[config.mk]
export PLATFORM = asap7
export DESIGN_NAME = img_loader_flat
export DESIGN_NICKNAME = d
export VERILOG_FILES = /design/src/rtl/img_loader_pkg.sv /design/src/rtl/img_loader_if.sv /design/src/rtl/img_loader_cksum8.sv /design/src/rtl/img_loader.sv /design/src/flat_wrapper.sv
export SDC_FILE = /design/constraint.sdc
export NUM_CORES = 1
export LEC_CHECK = 0
export BUFFER_PORTS_ARGS = -buffer_cell BUFx2_ASAP7_75t_R
export CORE_AREA = 1 1 15 17.9
export CORNER = WC
export DETAILED_ROUTE_END_ITERATION = 12
export DIE_AREA = 0 0 16 18.9
export SYNTH_ARGS = -nofsm -noshare
export SYNTH_HDL_FRONTEND = slang
export SYNTH_SLANG_ARGS = --single-unit
[constraint.sdc]
# times in ps, capacitances in fF
create_clock -name clk -period 1130 [get_ports clk]
set_input_delay 113 -clock clk [delete_from_list [all_inputs] [get_ports clk]]
set_output_delay 113 -clock clk [all_outputs]
set_load 1 [all_outputs]
[src/rtl/img_loader_pkg.sv]
// Shared definitions for the image loader: FSM state encoding,
// data-memory command codes and header length.
package img_loader_pkg;

    typedef enum logic [2:0] {
        ST_IDLE,
        ST_HDR_W,
        ST_HDR_H,
        ST_LOAD,
        ST_CKSUM,
        ST_DONE,
        ST_ERR
    } state_e;

    // Data memory command codes, shared with the memory and the control unit.
    localparam logic [1:0] MEM_WR = 2'b10;
    localparam logic [1:0] MEM_RD = 2'b00;

    // Header is width byte then height byte, stored at addresses 0 and 1.
    localparam int HDR_BYTES = 2;

endpackage

[src/rtl/img_loader_if.sv]
// Stream-in / memory-write bundle for the image loader.
// master = loader side, slave = stream source plus memory side.
interface img_loader_if #(
    parameter int ADDR_W = 19
);
    logic [7:0]        s_data;
    logic              s_valid;
    logic              s_ready;
    logic [ADDR_W-1:0] mem_addr;
    logic [7:0]        mem_din;
    logic [1:0]        mem_write;

    modport master (
        input  s_data, s_valid,
        output s_ready, mem_addr, mem_din, mem_write
    );

    modport slave (
        output s_data, s_valid,
        input  s_ready, mem_addr, mem_din, mem_write
    );
endinterface

[src/rtl/img_loader_cksum8.sv]
// 8-bit modulo-256 running sum of accepted pixel bytes.
// Clear has priority over enable.
module img_cksum8 (
    input  logic       clk,
    input  logic       rst,
    input  logic       clr_i,
    input  logic       en_i,
    input  logic [7:0] data_i,
    output logic [7:0] sum_o
);
    logic [7:0] sum_q, sum_d;

    // Next sum: clear on a new load, accumulate on each pixel transfer.
    always_comb begin
        sum_d = sum_q;
        if (clr_i)
            sum_d = 8'h00;
        else if (en_i)
            sum_d = sum_q + data_i;
    end

    // Sum register with synchronous reset.
    always_ff @(posedge clk) begin
        if (rst)
            sum_q <= 8'h00;
        else
            sum_q <= sum_d;
    end

    assign sum_o = sum_q;
endmodule

[src/rtl/img_loader.sv]
// Image loader: receives a width/height header plus raster pixels over a
// valid/ready byte stream and writes them into the data memory with one
// cycle of latency. Header lands at 0/1, pixels from PIX_BASE upward.
// Optional trailing checksum byte: define IMG_LOADER_CKSUM_EN.
module img_loader
    import img_loader_pkg::*;
#(
    parameter int ADDR_W    = 19,
    parameter int MEM_BYTES = 524288,
    parameter int PIX_BASE  = 2
) (
    input  logic               clk,
    input  logic               rst,
    input  logic               start,
    img_loader_if.master       bus,
    output logic               busy,
    output logic               done,
    output logic               err,
    output logic               cksum_err
);
    state_e            state_q, state_d;
    logic [7:0]        width_q, width_d;
    logic [ADDR_W-1:0] paddr_q, paddr_d;   // next pixel address
    logic [15:0]       rem_q, rem_d;       // pixels still to come
    logic [ADDR_W-1:0] maddr_q, maddr_d;
    logic [7:0]        mdin_q, mdin_d;
    logic [1:0]        mwr_q, mwr_d;

    logic              ready_w;
    logic              xfer_w;
    logic [15:0]       count_w;
    logic [31:0]       need_w;

`ifdef IMG_LOADER_CKSUM_EN
    logic              ckerr_q, ckerr_d;
    logic              ck_clr_w;
    logic              ck_en_w;
    logic [7:0]        ck_sum_w;

    img_cksum8 u_cksum (
        .clk    (clk),
        .rst    (rst),
        .clr_i  (ck_clr_w),
        .en_i   (ck_en_w),
        .data_i (bus.s_data),
        .sum_o  (ck_sum_w)
    );

    assign ck_clr_w  = start && (state_q == ST_IDLE || state_q == ST_DONE || state_q == ST_ERR);
    assign ck_en_w   = xfer_w && (state_q == ST_LOAD);
    assign ready_w   = (state_q == ST_HDR_W) || (state_q == ST_HDR_H) ||
                       (state_q == ST_LOAD)  || (state_q == ST_CKSUM);
    assign cksum_err = ckerr_q;
`else
    assign ready_w   = (state_q == ST_HDR_W) || (state_q == ST_HDR_H) ||
                       (state_q == ST_LOAD);
    assign cksum_err = 1'b0;
`endif

    // Ready is a pure state decode so it never depends on s_valid.
    assign xfer_w  = bus.s_valid && ready_w;
    // Pixel count uses the height byte live on the bus in HDR_H.
    assign count_w = 16'(width_q) * 16'(bus.s_data);
    assign need_w  = 32'(PIX_BASE) + {16'd0, count_w};

    assign bus.s_ready   = ready_w;
    assign bus.mem_addr  = maddr_q;
    assign bus.mem_din   = mdin_q;
    assign bus.mem_write = mwr_q;
    assign busy = (state_q == ST_HDR_W) || (state_q == ST_HDR_H) || (state_q == ST_LOAD);
    assign done = (state_q == ST_DONE);
    assign err  = (state_q == ST_ERR);

    // Next-state, counters and the registered write strobe for each accepted byte.
    always_comb begin
        state_d = state_q;
        width_d = width_q;
        paddr_d = paddr_q;
        rem_d   = rem_q;
        maddr_d = maddr_q;
        mdin_d  = mdin_q;
        mwr_d   = MEM_RD;
`ifdef IMG_LOADER_CKSUM_EN
        ckerr_d = ckerr_q;
`endif
        case (state_q)
            ST_IDLE, ST_DONE, ST_ERR: begin
                if (start) begin
                    state_d = ST_HDR_W;
                    width_d = 8'h00;
                    paddr_d = ADDR_W'(PIX_BASE);
                    rem_d   = 16'd0;
`ifdef IMG_LOADER_CKSUM_EN
                    ckerr_d = 1'b0;
`endif
                end
            end
            ST_HDR_W: begin
                if (xfer_w) begin
                    width_d = bus.s_data;
                    maddr_d = '0;
                    mdin_d  = bus.s_data;
                    mwr_d   = MEM_WR;
                    state_d = ST_HDR_H;
                end
            end
            ST_HDR_H: begin
                if (xfer_w) begin
                    maddr_d = ADDR_W'(HDR_BYTES - 1);
                    mdin_d  = bus.s_data;
                    mwr_d   = MEM_WR;
                    if (count_w == 16'd0) begin
`ifdef IMG_LOADER_CKSUM_EN
                        state_d = ST_CKSUM;
`else
                        state_d = ST_DONE;
`endif
                    end else if (need_w > 32'(MEM_BYTES)) begin
                        state_d = ST_ERR;
                    end else begin
                        state_d = ST_LOAD;
                        paddr_d = ADDR_W'(PIX_BASE);
                        rem_d   = count_w;
                    end
                end
            end
            ST_LOAD: begin
                if (xfer_w) begin
                    maddr_d = paddr_q;
                    mdin_d  = bus.s_data;
                    mwr_d   = MEM_WR;
                    paddr_d = paddr_q + 1'b1;
                    rem_d   = rem_q - 16'd1;
                    if (rem_q == 16'd1) begin
`ifdef IMG_LOADER_CKSUM_EN
                        state_d = ST_CKSUM;
`else
                        state_d = ST_DONE;
`endif
                    end
                end
            end
`ifdef IMG_LOADER_CKSUM_EN
            ST_CKSUM: begin
                // Trailing byte is compared only, never written to memory.
                if (xfer_w) begin
                    ckerr_d = (bus.s_data != ck_sum_w);
                    state_d = ST_DONE;
                end
            end
`endif
            default: state_d = ST_IDLE;
        endcase
    end

    // State and datapath registers; reset abandons any load in progress.
    always_ff @(posedge clk) begin
        if (rst) begin
            state_q <= ST_IDLE;
            width_q <= 8'h00;
            paddr_q <= '0;
            rem_q   <= 16'd0;
            maddr_q <= '0;
            mdin_q  <= 8'h00;
            mwr_q   <= MEM_RD;
`ifdef IMG_LOADER_CKSUM_EN
            ckerr_q <= 1'b0;
`endif
        end else begin
            state_q <= state_d;
            width_q <= width_d;
            paddr_q <= paddr_d;
            rem_q   <= rem_d;
            maddr_q <= maddr_d;
            mdin_q  <= mdin_d;
            mwr_q   <= mwr_d;
`ifdef IMG_LOADER_CKSUM_EN
            ckerr_q <= ckerr_d;
`endif
        end
    end
endmodule

[src/flat_wrapper.sv]
// flat-port wrapper written by rule: the top's interface ports become plain ports
module img_loader_flat import img_loader_pkg::*;
#(
    parameter int ADDR_W    = 19,
    parameter int MEM_BYTES = 524288,
    parameter int PIX_BASE  = 2
)
  (clk, rst, start, busy, done, err, cksum_err, bus_s_data, bus_s_valid, bus_s_ready, bus_mem_addr, bus_mem_din, bus_mem_write);
  img_loader_if #(.ADDR_W(ADDR_W)) bus_i ();
  input  logic clk;
  input  logic rst;
  input  logic start;
  output logic busy;
  output logic done;
  output logic err;
  output logic cksum_err;
  input wire logic [$bits(bus_i.s_data)-1:0] bus_s_data;
  input wire logic [$bits(bus_i.s_valid)-1:0] bus_s_valid;
  output wire logic [$bits(bus_i.s_ready)-1:0] bus_s_ready;
  output wire logic [$bits(bus_i.mem_addr)-1:0] bus_mem_addr;
  output wire logic [$bits(bus_i.mem_din)-1:0] bus_mem_din;
  output wire logic [$bits(bus_i.mem_write)-1:0] bus_mem_write;
  assign bus_i.s_data = bus_s_data;
  assign bus_i.s_valid = bus_s_valid;
  assign bus_s_ready = bus_i.s_ready;
  assign bus_mem_addr = bus_i.mem_addr;
  assign bus_mem_din = bus_i.mem_din;
  assign bus_mem_write = bus_i.mem_write;
  img_loader #(.ADDR_W(ADDR_W), .MEM_BYTES(MEM_BYTES), .PIX_BASE(PIX_BASE)) u_core (.clk(clk), .rst(rst), .start(start), .bus(bus_i), .busy(busy), .done(done), .err(err), .cksum_err(cksum_err));
endmodule
Word-level counts from Yosys, hierarchy flattened
Cells that the tools add are included.

Add/sub/neg operators: 3. $mul: 1. Magnitude comparators: 1. Equality and inequality tests: 13. Muxes and demuxes: 28. Bitwise gates (word level): 1. Reduce and logical (&&, ||, !) cells: 16.

Operator list (count): 19-bit 2-to-1 mux (8); 19-bit one-hot mux with 3 select lines (2); 16-bit 2-to-1 mux (5); 16-bit one-hot mux with 3 select lines (1); 32-bit by 20-bit > comparator with 1-bit output (second input constant) (1); 3-bit 2-to-1 mux (7); 19-bit by 1-bit adder with 19-bit output (second input constant) (1); 2-bit by 16-bit adder with 17-bit output (first input constant) (1); 16-bit by 1-bit == test with 1-bit output (second input constant) (1); 16-bit logical NOT (1); 8-bit by 8-bit multiplier with 16-bit output (1); 8-bit 2-to-1 mux (2); 8-bit one-hot mux with 2 select lines (1); 16-bit by 1-bit subtractor with 16-bit output (second input constant) (1); 3-bit one-hot mux with 4 select lines (1); 2-bit != test (second input constant) (4); 3-bit by 2-bit == test with 1-bit output (second input constant) (2); 3-bit == test (second input constant) (2); 2-bit by 1-bit != test with 1-bit output (second input constant) (3); 6-bit AND reduction (1); 3-bit nonzero test (2); 3-bit OR reduction (2); 5-bit AND reduction (1); 4-bit AND reduction (1); 10 further kinds (11).

Flip-flop bits (word level): 75. Bits of input ports: 12. Output and inout port bits: 34. Logic and storage cells: 70.

Logic depth before layout (Yosys ltp)
Gate-level depths: netlist of run 1.

Word-level depth: 7. Mapped depth: 25. Depth with buffers taken out: 22.

Worst setup path after synthesis of run 1
No wires, ideal clock.

Path type: register to register. Start point: reg u_core.width_q[3]. End point: reg u_core.rem_q[1]. Library setup time: 29.9 ps. Data arrival time: 1213.7 ps. Required time: 1100.1 ps. Slack: -113.6 ps. Stages on the path, launching flop included: 24. Path buffers: 3. Clock period less this slack: 1243.6 ps. Cells stage by stage: DFFHQNx1 INVx1 AND2x2 FAx1 XOR2x2 FAx1 INVx1 FAx1 FAx1 INVx1 FAx1 INVx1 AO221x1 AND2x2 AO221x1 OA211x2 XNOR2x2 AND5x1 AO21x1 BUFx3 BUFx3 BUFx3 AOI21x1 OAI22x1.

Longest elaborated chain between the ends: 5. Elaborated cells on any way between the ends: 7. Classes of those cells: 1 x add/sub; 1 x mul; 1 x order compare; 2 x eq/ne; 2 x reduce/logical.

Ends and longest elaborated chain: start, declared (line img_loader.sv:22) `logic [7:0] width_q, width_d;`; start signal, assigned (line img_loader.sv:171) `width_q <= width_d;`; 8-bit by 8-bit multiplier with 16-bit output (*) (line img_loader.sv:63) `assign count_w = 16'(width_q) * 16'(bus.s_data);`; 2-bit by 16-bit adder with 17-bit output (line img_loader.sv:64) `assign need_w = 32'(PIX_BASE) + {16'd0, count_w};`; 32-bit by 20-bit > comparator with 1-bit output (line img_loader.sv:118) `end else if (need_w > 32'(MEM_BYTES)) begin`; 2-bit != test (no source line); 6-bit AND reduction (no source line) (*); end signal, assigned (line img_loader.sv:173) `rem_q <= rem_d;`; end, declared (line img_loader.sv:24) `logic [15:0] rem_q, rem_d;`.

Every way passes the cells marked *; elsewhere a longest branch is shown, timed or not. A chain may end at the register's enable or synchronous reset.

Worst setup path in the final report of run 1
Start point: reg u_core.width_q[0]. End point: reg u_core.rem_q[6].

Longest elaborated chain between the ends: 5. Elaborated cells on any way between the ends: 11. Classes of those cells: 1 x add/sub; 1 x mul; 1 x order compare; 2 x eq/ne; 4 x mux; 2 x reduce/logical.

Ends and longest elaborated chain (line): 8-bit by 8-bit multiplier with 16-bit output (*) (img_loader.sv:63); 2-bit by 16-bit adder with 17-bit output / 16-bit 2-to-1 mux (equally long branches) (img_loader.sv:64, img_loader.sv:118); 32-bit by 20-bit > comparator with 1-bit output / 16-bit 2-to-1 mux (equally long branches) (img_loader.sv:118, img_loader.sv:112); 2-bit != test (no source line) / 16-bit 2-to-1 mux (equally long branches); 6-bit AND reduction (no source line) / 16-bit one-hot mux with 3 select lines (equally long branches).

Every way passes the cells marked *; elsewhere a longest branch is shown, timed or not. The select of a mux whose other input is x is not followed.

==> reports/results.tsv, run 1 <==
stage	metric	value	unit
final_layout	commonest non-fill, non-tap cell in the layout	BUFx2	
power	total power	0.3105	mW
drt	# DRC	0	
drt	M3 routed WL	1014	um
timing	Final Hold Vio Count	0	
synthesis	synth top area cells	DFFHQNx1 (24%), AND2x2 (8.3%), FAx1 (7.6%)	
timing	worst setup margin	-61.70	ps
synthesis	Synth area leader	DFFHQNx1	
drt	Via density	6.653	
synthesis	Yosys top cell area share	23.56	%
synthesis	Mean Syn Cell Area	0.1164	sq um
grt	vias in the first global route	6402	
synthesis	Syn Inst Count	787	
drt	DR pass1 iterations	3	
timing	min cycle time layout	1192	ps
timing	Slew Limit Fails	0	
synthesis	register bit count reported by yosys	74	
timing	Setup Skew	8.353	ps
timing	final setup vio count	35	
grt	Congestion Overflow GR	0	
power	P_leak	1466	nW
synthesis	Post-Syn Area	91.58	sq um
setup_path	reg2reg setup slack	-62	ps
drt	total number of vias	6746	
synthesis	synthesis warning total	1	
drt	WL M2	719	um
placement	IO Port Bufs	43	
timing	FMAX	839.1	MHz
power	Power Dens Cells	2965	nW/um^2
run_status	status	finished with violations	
drt	total wire length	1860	um
clock_tree	CTS max path bufs	2	
clock_tree	TritonCTS buffer count	9	
final_layout	area grow syn2layout	14.36	%
drt	number of routed nets with antenna violations	0	
placement	Placed Cells	973	
drt	DRT iter0 DRCs	179	
clock_tree	worst skew pair latency	96	ps
placement	RD Place Congestion	0.5528	
job	max_cap viols	0	
synthesis	post-synth cell types	38	
timing	Tcrit/Tclk final	105.5	%
clock_tree	Clk pin slew, worst setup/hold paths	41	ps
final_layout	post-route insts no fill	1014	
setup_path	WP data arrival	1264	ps
clock_tree	CTS Sinks	74	
grt	total global-route track usage	7.670	%
synthesis	sequential area share after synthesis	23.56	%
floorplan	Initial Utilization	39.27	%
floorplan	die area	302.4	sq um
timing	Hold WS	77.42	ps
final_layout	Ant. Diodes	0	
clock_tree	Root Driver	BUFx4	
placement	HPWL Detailed	1446	um
final_layout	area of the multi-input gates	60.23	sq um
floorplan	num ports	46	
synthesis	synthesized-area fraction occupied by adder cells	8.725	%
timing	unrepaired setup endpoints after global routing	true	
final_layout	most frequent cells in the layout	BUFx2 (140), INVx1 (115), AND2x2 (79), DFFHQNx1 (74), AO21x1 (45)	
clock_tree	CTS tree	built	
power	peak supply drop	1.079	mV
setup_path	CP Data Required Time	1202	ps
setup_path	Worst Path Class, Setup	reg -> reg	
drt	Wirelength per Cell	1.834	um
floorplan	num rows	62	
final_layout	share of cells above drive strength 1	43.03	%
synthesis	Simple-Gate Fraction of Synth Area	24.82	%
setup_path	Worst Setup End Kind	flop	
timing	Rel. slew slack	35.76	%
setup_path	CP Max Fanout	14	
synthesis	largest family of logic cells by synthesized area	simple AND/OR/NAND/NOR gates	
run_status	violations in the final reports	setup timing	
timing	Worst-Margin Slew	205.6	ps
placement	Post-DP Area	100.4	sq um
clock_tree	H-tree Lvls	3	
grt	largest net degree at the start of global routing	34	
drt	DR WL M4	93	um
grt	first-pass GRT wire length	3083	um
floorplan	Die H	18.90	um
final_layout	final instance area	104.7	sq um
synthesis	XOR/XNOR share of the synthesized area	6.830	%
setup_path	Startpoint Class	flop	
final_layout	fillers	1196	
floorplan	Die Span X	16	um
final_layout	Sequential cell area	21.58	sq um
hold_path	worst hold path type	reg -> reg	
synthesis	complex-gate fraction of the synthesized area	24.68	%
final_layout	Layout Nets	931	
floorplan	core area	233.2	sq um
[registers in the layout, summed over array words and instances (netlist names)]
register / flops
u_core.bus.mem_din: 8
u_core.state_q: 3
u_core.bus.mem_write: 1
u_core.bus.mem_addr: 19
u_core.rem_q: 16
u_core.paddr_q: 19
u_core.width_q: 8
[report_power, final]
part	switching, mW	internal (mW)	leakage, nW
registers	0.00921	0.0732	189
logic	0.0882	0.0954	1250
clock network	0.0252	0.0179	30.4
[worst max-delay path, cell delays in order, from the launching register on]
cell and delay (ps):
DFFHQNx1 106, NOR2x1 28, AND3x1 49, FAx1 66
BUFx3 37, XNOR2x2 46, FAx1 69, INVx1 29
FAx1 47, FAx1 49, FAx1 42, INVx1 33
FAx1 46, INVx1 27, AO221x1 55, OA211x2 63
OA21x2 37, OR5x1 70, AO32x1 54, AND5x2 44
AO21x2 53, BUFx6f 43, OR3x1 51, AOI21x1 18
[final cells by class]
type,instances,share of cell area (%)
multi-input cells,523,57.51
flip-flops and latches,74,20.60
repair buffers,155,11.36
inverters,120,5.081
well taps,124,3.453
clock buffers,11,1.183
clock inverters,5,0.7239
tie cells,2,0.08353
[routing by layer]
| layer | track usage (%) | share of wire (%) |
|---|---|---|
| M7 | 0 | 0 |
| M6 | 0 | 0 |
| M5 | 1.603 | 1.8 |
| M4 | 1.474 | 5.0 |
| M3 | 17.08 | 55 |
| M2 | 16.69 | 39 |
[path summary, 6_finish.rpt]
check	start	to	depth (start not counted)
setup / recovery	u_core.width_q[0]	u_core.rem_q[6]	23
hold / removal	u_core.bus.mem_addr[5]	u_core.bus.mem_addr[5]	1
setup reg to reg	u_core.width_q[0]	u_core.rem_q[6]	23
hold reg to reg	u_core.bus.mem_addr[5]	u_core.bus.mem_addr[5]	1
[synth_stat cells, drive strengths merged]
library cell and number:
INV 120, AND2 87, DFFHQN 74, BUF 69
AO21 46, NOR2 40, FA 34, NAND2 29
AND3 28, OA21 27, OR3 27, XNOR2 26
AO32 23, OA211 19, AOI21 18, OAI21 13
OR2 13, XOR2 13, AO22 11, OAI22 11
OR4 9, AO221 8, MAJ 8, AND4 7
AO211 7, AND5 5, NAND3 3, AOI211 2
NOR3 2, OA22 2, OA31 2, AOI22 1
OA221 1, OR5 1, TIELO 1
[logic make-up after synthesis]
family                   count (synthesis)
buffers and inverters                  189
adder cells (fa/ha/maj)                 42
XOR/XNOR                                39
other                                    1
flip-flops                              74
AND/OR/NAND/NOR                        251
AO/OA/AOI/OAI                          191
[through the flow]
stage | utilization (%) | setup WS [ps] | TNS [ps]
finish | 44.91 | -61.70 | -1733
global route | 44.91 | -115.9 | -3665
CTS | 44.84 | -59.17 | -1508
detailed placement | 43.05 | -103.4 | -2989
global placement | 43.05 | -93.07 | -2655
floorplan | - | -60.60 | -1626
[repair_timing]
item | 4_1_cts | 5_1_grt
setup buffers | 25 | 0
hold buffers | 0 | 0
pin swaps | 12 | 8
resized for setup | 6 | 3
cloned | 1 | 0
endpoints found under the setup margin | 36 | 37
No activity file was read; power rests on OpenSTA's default activity.
==> run 2: changes to the inputs <==
--- a/config.mk
+++ b/config.mk
@@ -5,11 +5,12 @@
 export SDC_FILE = /design/constraint.sdc
 export NUM_CORES = 1
 export LEC_CHECK = 0
+export ABC_AREA = 1
 export BUFFER_PORTS_ARGS = -buffer_cell BUFx2_ASAP7_75t_R
-export CORE_AREA = 1 1 15 17.9
+export CORE_AREA = 1 1 16.9 20.3
 export CORNER = WC
 export DETAILED_ROUTE_END_ITERATION = 12
-export DIE_AREA = 0 0 16 18.9
+export DIE_AREA = 0 0 17.9 21.3
 export SYNTH_ARGS = -nofsm -noshare
 export SYNTH_HDL_FRONTEND = slang
 export SYNTH_SLANG_ARGS = --single-unit
==> constraint.sdc (replaced) <==
# times in ps, capacitances in fF
create_clock -name clk -period 1130 [get_ports clk]
set_input_delay 113 -clock clk [delete_from_list [all_inputs] [get_ports clk]]
set_output_delay 113 -clock clk [all_outputs]
set_load 2 [all_outputs]
==> run 2 against run 1 <==
Effect of this change:
- the run now ends clean
- worst setup slack improved by 83 ps
- utilization is 9.2 points lower
- clock skew grew 0.25 ps
- register-to-register slack better by 83 ps
- largest cell class unchanged
==> reports/results.tsv, run 2 <==
stage	metric	value	unit	change
synthesis	register bit count reported by yosys	74		unchanged
power	Logic pwr share	60.5	%	was 59.5%
power	Reg power frac	23.1	%	was 26.6%
placement	Placed Cells	1030		was 973
synthesis	Synth area leader	DFFHQNx1		unchanged
floorplan	core area	303.3	sq um	was 233.2 sq um
timing	Tcrit/Tclk final	98.10	%	was 105.5%
setup_path	Worst Setup End Kind	flop		unchanged
floorplan	Die H	21.30	um	was 18.90 um
grt	largest net degree at the start of global routing	41		was 34
drt	DRT iter0 DRCs	76		was 179
drt	total number of vias	6655		was 6746
placement	HPWL Detailed	1420	um	was 1446 um
power	peak supply drop	1.900	mV	was 1.079 mV
clock_tree	Root Driver	BUFx4		unchanged
drt	total wire length	1807	um	was 1860 um
placement	RD Place Congestion	0.5468		was 0.5528
grt	first-pass GRT wire length	2966	um	was 3083 um
placement	IO Port Bufs	43		unchanged
floorplan	num rows	71		was 62
final_layout	Layout Nets	955		was 931
final_layout	commonest non-fill, non-tap cell in the layout	INVx1		was BUFx2
synthesis	Mean Syn Cell Area	0.1130	sq um	was 0.1164 sq um
timing	FMAX	902.1	MHz	was 839.1 MHz
clock_tree	CTS max path bufs	2		unchanged
timing	unrepaired setup endpoints after global routing	true		unchanged
drt	DR pass1 iterations	4		was 3
timing	min cycle time layout	1109	ps	was 1192 ps
timing	Worst-Margin Slew	238.7	ps	was 205.6 ps
drt	Wirelength per Cell	1.711	um	was 1.834 um
hold_path	worst hold path type	in -> reg		was reg -> reg
timing	Slew Limit Fails	0		unchanged
synthesis	fraction of registers with async set/reset	0	%	unchanged
final_layout	area grow syn2layout	13.65	%	was 14.36%
power	clock power share	16.4	%	was 13.9%
drt	number of routed nets with antenna violations	0		unchanged
grt	total global-route track usage	5.868	%	was 7.670%
final_layout	fillers	1512		was 1196
drt	# DRC	0		unchanged
synthesis	post-synth cell types	35		was 38
clock_tree	TritonCTS buffer count	9		unchanged
timing	Setup Skew	8.599	ps	was 8.353 ps
timing	setup TNS	0	ps	was -1733 ps
setup_path	Worst Path Class, Setup	reg -> reg		unchanged
setup_path	CP Data Required Time	1200	ps	was 1202 ps
synthesis	top-count cell post-synth	INVx1		unchanged
timing	Rel. slew slack	25.40	%	was 35.76%
clock_tree	CTS Hold Bufs	0		unchanged
job	max_cap viols	0		unchanged
synthesis	Synth top cells by count	INVx1 (157), NAND2x1 (92), NOR2x1 (85), DFFHQNx1 (74), AOI21x1 (66)		was INVx1 (119), AND2x2 (87), DFFHQNx1 (74), BUFx2 (65), AO21x1 (46)
synthesis	sequential area share after synthesis	22.62	%	was 23.56%
grt	Congestion Overflow GR	0		unchanged
clock_tree	CTS tree	built		unchanged
run_status	status	finished, final reports clean		was finished with violations
final_layout	most frequent cells in the layout	INVx1 (154), BUFx2 (97), NOR2x1 (83), NAND2x1 (78), DFFHQNx1 (74)		was BUFx2 (140), INVx1 (115), AND2x2 (79), DFFHQNx1 (74), AO21x1 (45)
floorplan	die area	381.3	sq um	was 302.4 sq um
setup_path	WP data arrival	1178	ps	was 1264 ps
timing	final setup vio count	0		was 35
clock_tree	Clk pin slew, worst setup/hold paths	46	ps	was 41 ps
synthesis	Syn Inst Count	844		was 787
final_layout	post-route insts no fill	1056		was 1014
synthesis	main flop type after synthesis	DFFHQNx1		unchanged
synthesis	synthesis warning total	1		unchanged
synthesis	Post-Syn Area	95.40	sq um	was 91.58 sq um
floorplan	Initial Utilization	31.45	%	was 39.27%
floorplan	num ports	46		unchanged
power	Internal Power	0.1775	mW	was 0.1865 mW
placement	Place WS	-79.11	ps	was -103.4 ps
power	net switching power	0.1528	mW	was 0.1225 mW
final_layout	Ant. Diodes	0		unchanged
power	Power Dens Cells	3059	nW/um^2	was 2965 nW/um^2
clock_tree	CTS Sinks	74		unchanged
power	sw frac	46.06	%	was 39.46%
final_layout	final core occ	35.74	%	was 44.91%
clock_tree	worst skew pair latency	99	ps	was 96 ps
timing	worst setup margin	21.47	ps	was -61.70 ps
synthesis	synth top area cells	DFFHQNx1 (23%), NAND2x1 (8.4%), AOI21x1 (8.1%)		was DFFHQNx1 (24%), AND2x2 (8.3%), FAx1 (7.6%)
setup_path	CP Max Fanout	6		was 14
power	P_leak	1410	nW	was 1466 nW
final_layout	share of cells above drive strength 1	27.02	%	was 43.03%
setup_path	Startpoint Class	flop		unchanged
timing	Hold WS	69.87	ps	was 77.42 ps
grt	vias in the first global route	6323		was 6402
clock_tree	H-tree Lvls	3		unchanged
timing	Final Hold Vio Count	0		unchanged
floorplan	Die Span X	17.90	um	was 16 um
drt	Via density	6.302		was 6.653
synthesis	Yosys top cell area share	22.62	%	was 23.56%
run 2: critical path: stages, from the launching register on:
cell	delay [ps]
DFFHQNx1	106
BUFx2	62
INVx1	24
AO32x1	59
FAx1	66
INVx1	27
XOR2x2	47
FAx1	83
INVx1	28
FAx1	37
FAx1	43
INVx1	36
FAx1	88
NOR2x1	37
NAND3x1	29
NOR2x1	24
NAND3x1	26
NOR3x1	26
OAI21x1	17
NOR3x1	26
NAND2x1	26
NOR2x1	26
AOI21x1	24
BUFx6f	40
BUFx6f	35
NAND2x1	17
AOI21x1	17
run 2: metal layers:
metal	routed length (um)	vias up	track usage [%]
M6	0	0	0
M5	34	0	1.333
M3	989	188	12.92
M7	0	-	0
M4	91	34	1.264
M2	691	3723	12.73
M1	-	2710	-
run 2: logic make-up (layout without fill, tap and decap cells):
family | Yosys count | count (layout) | share of synthesized area (%)
adder cells (fa/ha/maj) | 35 | 35 | 7.413
buffers and inverters | 225 | 294 | 12.91
AO/OA/AOI/OAI | 210 | 210 | 25.16
XOR/XNOR | 44 | 44 | 7.443
AND/OR/NAND/NOR | 255 | 255 | 24.41
flip-flops | 74 | 74 | 22.62
other | 1 | 2 | 0.04585
run 2: power groups by stage:
stage               clock [mW]  combinational (mW)  sequential, mW
global route            0.0572               0.211          0.0771
global placement             0               0.184          0.0795
floorplan                    0               0.162          0.0778
finish                  0.0545               0.201          0.0766
CTS                     0.0553               0.186          0.0766
detailed placement           0               0.185          0.0794
run 2: timing repair:
action	4_1_cts	5_1_grt
cloned	0	2
pin swaps	1	9
endpoints found under the setup margin	34	36
gates resized for setup	0	12
setup buffers	2	6
run 2: worst paths after layout:
check,startpoint,endpoint,slack (ps),cells past startpoint
max,u_core.width_q[2],u_core.paddr_q[17],21,26
min,rst,u_core.rem_q[2],70,2
max reg2reg,u_core.width_q[2],u_core.paddr_q[17],21,26
min reg2reg,u_core.bus.mem_addr[8],u_core.bus.mem_addr[8],93,2
run 2: cell type report:
type                    instances  area (sq um)  area share (%)
multi-input cells             544         62.39           57.54
flip-flops and latches         74         21.58           19.90
tie cells                       2       0.08748         0.08069
clock buffers                  11         1.793           1.654
repair buffers                115         9.433           8.701
clock inverters                 5        0.9623          0.8876
well taps                     142         4.141           3.819
inverters                     163         8.034           7.410
run 2: stage by stage:
stage / total power [mW] / instance area (sq um)
floorplan: 0.2395 / 96.94
global placement: 0.2640 / 104.3
detailed placement: 0.2642 / 104.3
CTS: 0.3180 / 107.2
global route: 0.3452 / 108.4
finish: 0.3317 / 108.4
==> run 3: changes to the inputs <==
--- a/config.mk
+++ b/config.mk
@@ -11,6 +11,8 @@
 export CORNER = WC
 export DETAILED_ROUTE_END_ITERATION = 12
 export DIE_AREA = 0 0 17.9 21.3
+export MAX_ROUTING_LAYER = M5
+export SKIP_LAST_GASP = 1
 export SYNTH_ARGS = -nofsm -noshare
 export SYNTH_HDL_FRONTEND = slang
 export SYNTH_SLANG_ARGS = --single-unit
==> run 3 against run 2 <==
Effect of this change:
- flip-flop and latch count stayed put
- utilization is 0.14 points lower
- clock power is 12% lower
- worst hold slack better by 2.5 ps
- clock skew is 0.20 ps lower
- routed wire length is 1.5% lower
- final cell count hardly changed
- die area stayed put
- sequential share of layout area is 0.081 points higher
- total power is 2.9% lower
- critical path type unchanged
- highest routed layer unchanged
==> reports/results.tsv, run 3 (synthesis results as in run 2) <==
stage	metric	value	unit	change
timing	min cycle time layout	1105	ps	was 1109 ps
drt	total wire length	1779	um	was 1807 um
power	P_leak	1403	nW	was 1410 nW
placement	RD Place Congestion	0.5868		was 0.5468
power	peak supply drop	1.854	mV	was 1.900 mV
drt	DRT iter0 DRCs	101		was 76
placement	Place WS	-83.11	ps	was -79.11 ps
grt	vias in the first global route	6317		was 6323
floorplan	Die Span X	17.90	um	unchanged
setup_path	Worst Path Class, Setup	reg -> reg		unchanged
final_layout	most frequent cells in the layout	INVx1 (154), BUFx2 (102), NOR2x1 (83), NAND2x1 (78), DFFHQNx1 (74)		was INVx1 (154), BUFx2 (97), NOR2x1 (83), NAND2x1 (78), DFFHQNx1 (74)
setup_path	Startpoint Class	flop		unchanged
floorplan	Die H	21.30	um	unchanged
timing	Setup Skew	8.399	ps	was 8.599 ps
timing	Final Hold Vio Count	0		unchanged
grt	M4 Use GR	1.193	%	was 1.264%
final_layout	area grow syn2layout	13.19	%	was 13.65%
clock_tree	CTS max path bufs	2		unchanged
timing	final setup vio count	0		unchanged
timing	Worst-Margin Slew	236.8	ps	was 238.7 ps
clock_tree	worst skew pair latency	98	ps	was 99 ps
clock_tree	CTS Sinks	74		unchanged
drt	total number of vias	6549		was 6655
timing	Rel. slew slack	26.00	%	was 25.40%
final_layout	Ant. Diodes	0		unchanged
power	total power	0.3222	mW	was 0.3317 mW
power	Power Dens Cells	2984	nW/um^2	was 3059 nW/um^2
floorplan	num ports	46		unchanged
final_layout	commonest non-fill, non-tap cell in the layout	INVx1		unchanged
grt	largest net degree at the start of global routing	41		unchanged
clock_tree	TritonCTS buffer count	9		unchanged
grt	Congestion Overflow GR	0		unchanged
setup_path	WP data arrival	1175	ps	was 1178 ps
final_layout	Layout Nets	956		was 955
timing	unrepaired setup endpoints after global routing	true		unchanged
clock_tree	Root Driver	BUFx4		unchanged
timing	Slew Limit Fails	0		unchanged
clock_tree	CTS tree	built		unchanged
clock_tree	H-tree Lvls	3		unchanged
final_layout	final instance area	108.0	sq um	was 108.4 sq um
timing	Tcrit/Tclk final	97.80	%	was 98.10%
timing	FMAX	904.8	MHz	was 902.1 MHz
grt	GRT M2 Usage	12.62	%	was 12.73%
grt	M3 GRT Util	12.80	%	was 12.92%
floorplan	num rows	71		unchanged
setup_path	CP Max Fanout	7		was 6
floorplan	Initial Utilization	31.45	%	unchanged
setup_path	CP Data Required Time	1200	ps	about the same
final_layout	fillers	1530		was 1512
drt	# DRC	0		unchanged
setup_path	Worst Setup End Kind	flop		unchanged
placement	Post-DP Area	103.9	sq um	was 104.3 sq um
hold_path	worst hold path type	in -> reg		unchanged
grt	first-pass GRT wire length	2946	um	was 2966 um
drt	number of routed nets with antenna violations	0		unchanged
grt	busiest grt layer	M3		unchanged
run_status	status	finished, final reports clean		unchanged
final_layout	share of cells above drive strength 1	27.10	%	was 27.02%
placement	IO Port Bufs	43		unchanged
timing	worst setup margin	24.83	ps	was 21.47 ps
grt	total global-route track usage	7.539	%	was 5.868%
job	max_cap viols	0		unchanged
floorplan	core area	303.3	sq um	unchanged
drt	Via density	6.196		was 6.302
floorplan	die area	381.3	sq um	unchanged
clock_tree	Clk pin slew, worst setup/hold paths	45	ps	was 46 ps
drt	Wirelength per Cell	1.683	um	was 1.711 um
placement	HPWL Detailed	1406	um	was 1420 um
clock_tree	CTS Hold Bufs	0		unchanged
drt	DR pass1 iterations	4		unchanged
run 3: cell types whose count changed in the layout (fill, tap and decap cells not counted):
| cell | previous run | this run |
|---|---|---|
| INVx5 | 1 | 2 |
| BUFx4f | 1 | 0 |
| CKINVDCx6p67 | 1 | 0 |
| BUFx10 | 0 | 1 |
| BUFx2 | 97 | 102 |
| CKINVDCx5p33 | 0 | 1 |
| BUFx24 | 2 | 1 |
| BUFx3 | 5 | 4 |
| BUFx6f | 9 | 6 |
run 3: layer usage:
metal,up-vias,routed length [um]
M3,154,963
M4,34,77
M2,3652,708
M1,2709,-
M6,0,0
M7,-,0
M5,0,29
run 3: what timing repair did:
action                                  in CTS  in global routing
hold endpoints to repair                     0                  0
endpoints found under the setup margin      34                 36
pin swaps                                    2                 11
setup buffers                                4                  7
resized for setup                            0                 14
gates cloned                                 0                  2
run 3: critical path: stages (launching register included):
cell and delay [ps]:
DFFHQNx1 107, NOR2x1 39, XOR2x2 57, AO32x1 48, FAx1 61, INVx1 27
XOR2x2 58, FAx1 70, INVx1 29, FAx1 47, FAx1 40, INVx1 33
FAx1 88, NOR2x1 37, NAND3x1 29, NOR2x1 24, NAND3x1 25, NOR3x1 26
OAI21x1 17, NOR3x1 25, NAND2x1 26, NOR2x1 26, AOI21x1 23, BUFx6f 41
BUFx6f 34, NAND2x1 17, AOI21x1 19
run 3: stage by stage:
| step | utilization, % | setup TNS, ps | hold slack [ps] | cells |
|---|---|---|---|---|
| floorplan | - | -10.16 | 96.03 | 845 |
| global placement | 34.26 | -1801 | 93.49 | 1028 |
| detailed placement | 34.26 | -2730 | 93.87 | 1028 |
| CTS | 35.15 | 0 | 69.52 | 1048 |
| global route | 35.60 | -1056 | 69.48 | 1057 |
| finish | 35.60 | 0 | 72.39 | 1057 |
run 3: layout make-up:
cell class | instances | area (sq um) | area share [%]
Timing Repair Buffer | 116 | 9.360 | 8.669
Clock inverter | 6 | 1.035 | 0.9587
Multi-Input combinational cell | 544 | 62.39 | 57.78
Inverter | 163 | 8.034 | 7.440
Clock buffer | 10 | 1.356 | 1.256
Tap cell | 142 | 4.141 | 3.835
Tie cell | 2 | 0.08748 | 0.08102
Sequential cell | 74 | 21.58 | 19.98
run 3: final timing paths:
kind	startpoint	end	slack, ps	depth (start not counted)
worst min-delay path	rst	u_core.paddr_q[2]	72	2
worst min register to register	u_core.bus.mem_addr[7]	u_core.bus.mem_addr[7]	93	2
worst max register to register	u_core.width_q[1]	u_core.paddr_q[14]	25	26
worst max-delay path	u_core.width_q[1]	u_core.paddr_q[14]	25	26
run 3: power breakdown:
| part | total, mW | internal (mW) | switching (mW) |
|---|---|---|---|
| clock | 0.0478 | 0.0212 | 0.0266 |
| sequential | 0.0765 | 0.0707 | 0.00564 |
| combinational | 0.198 | 0.0771 | 0.120 |
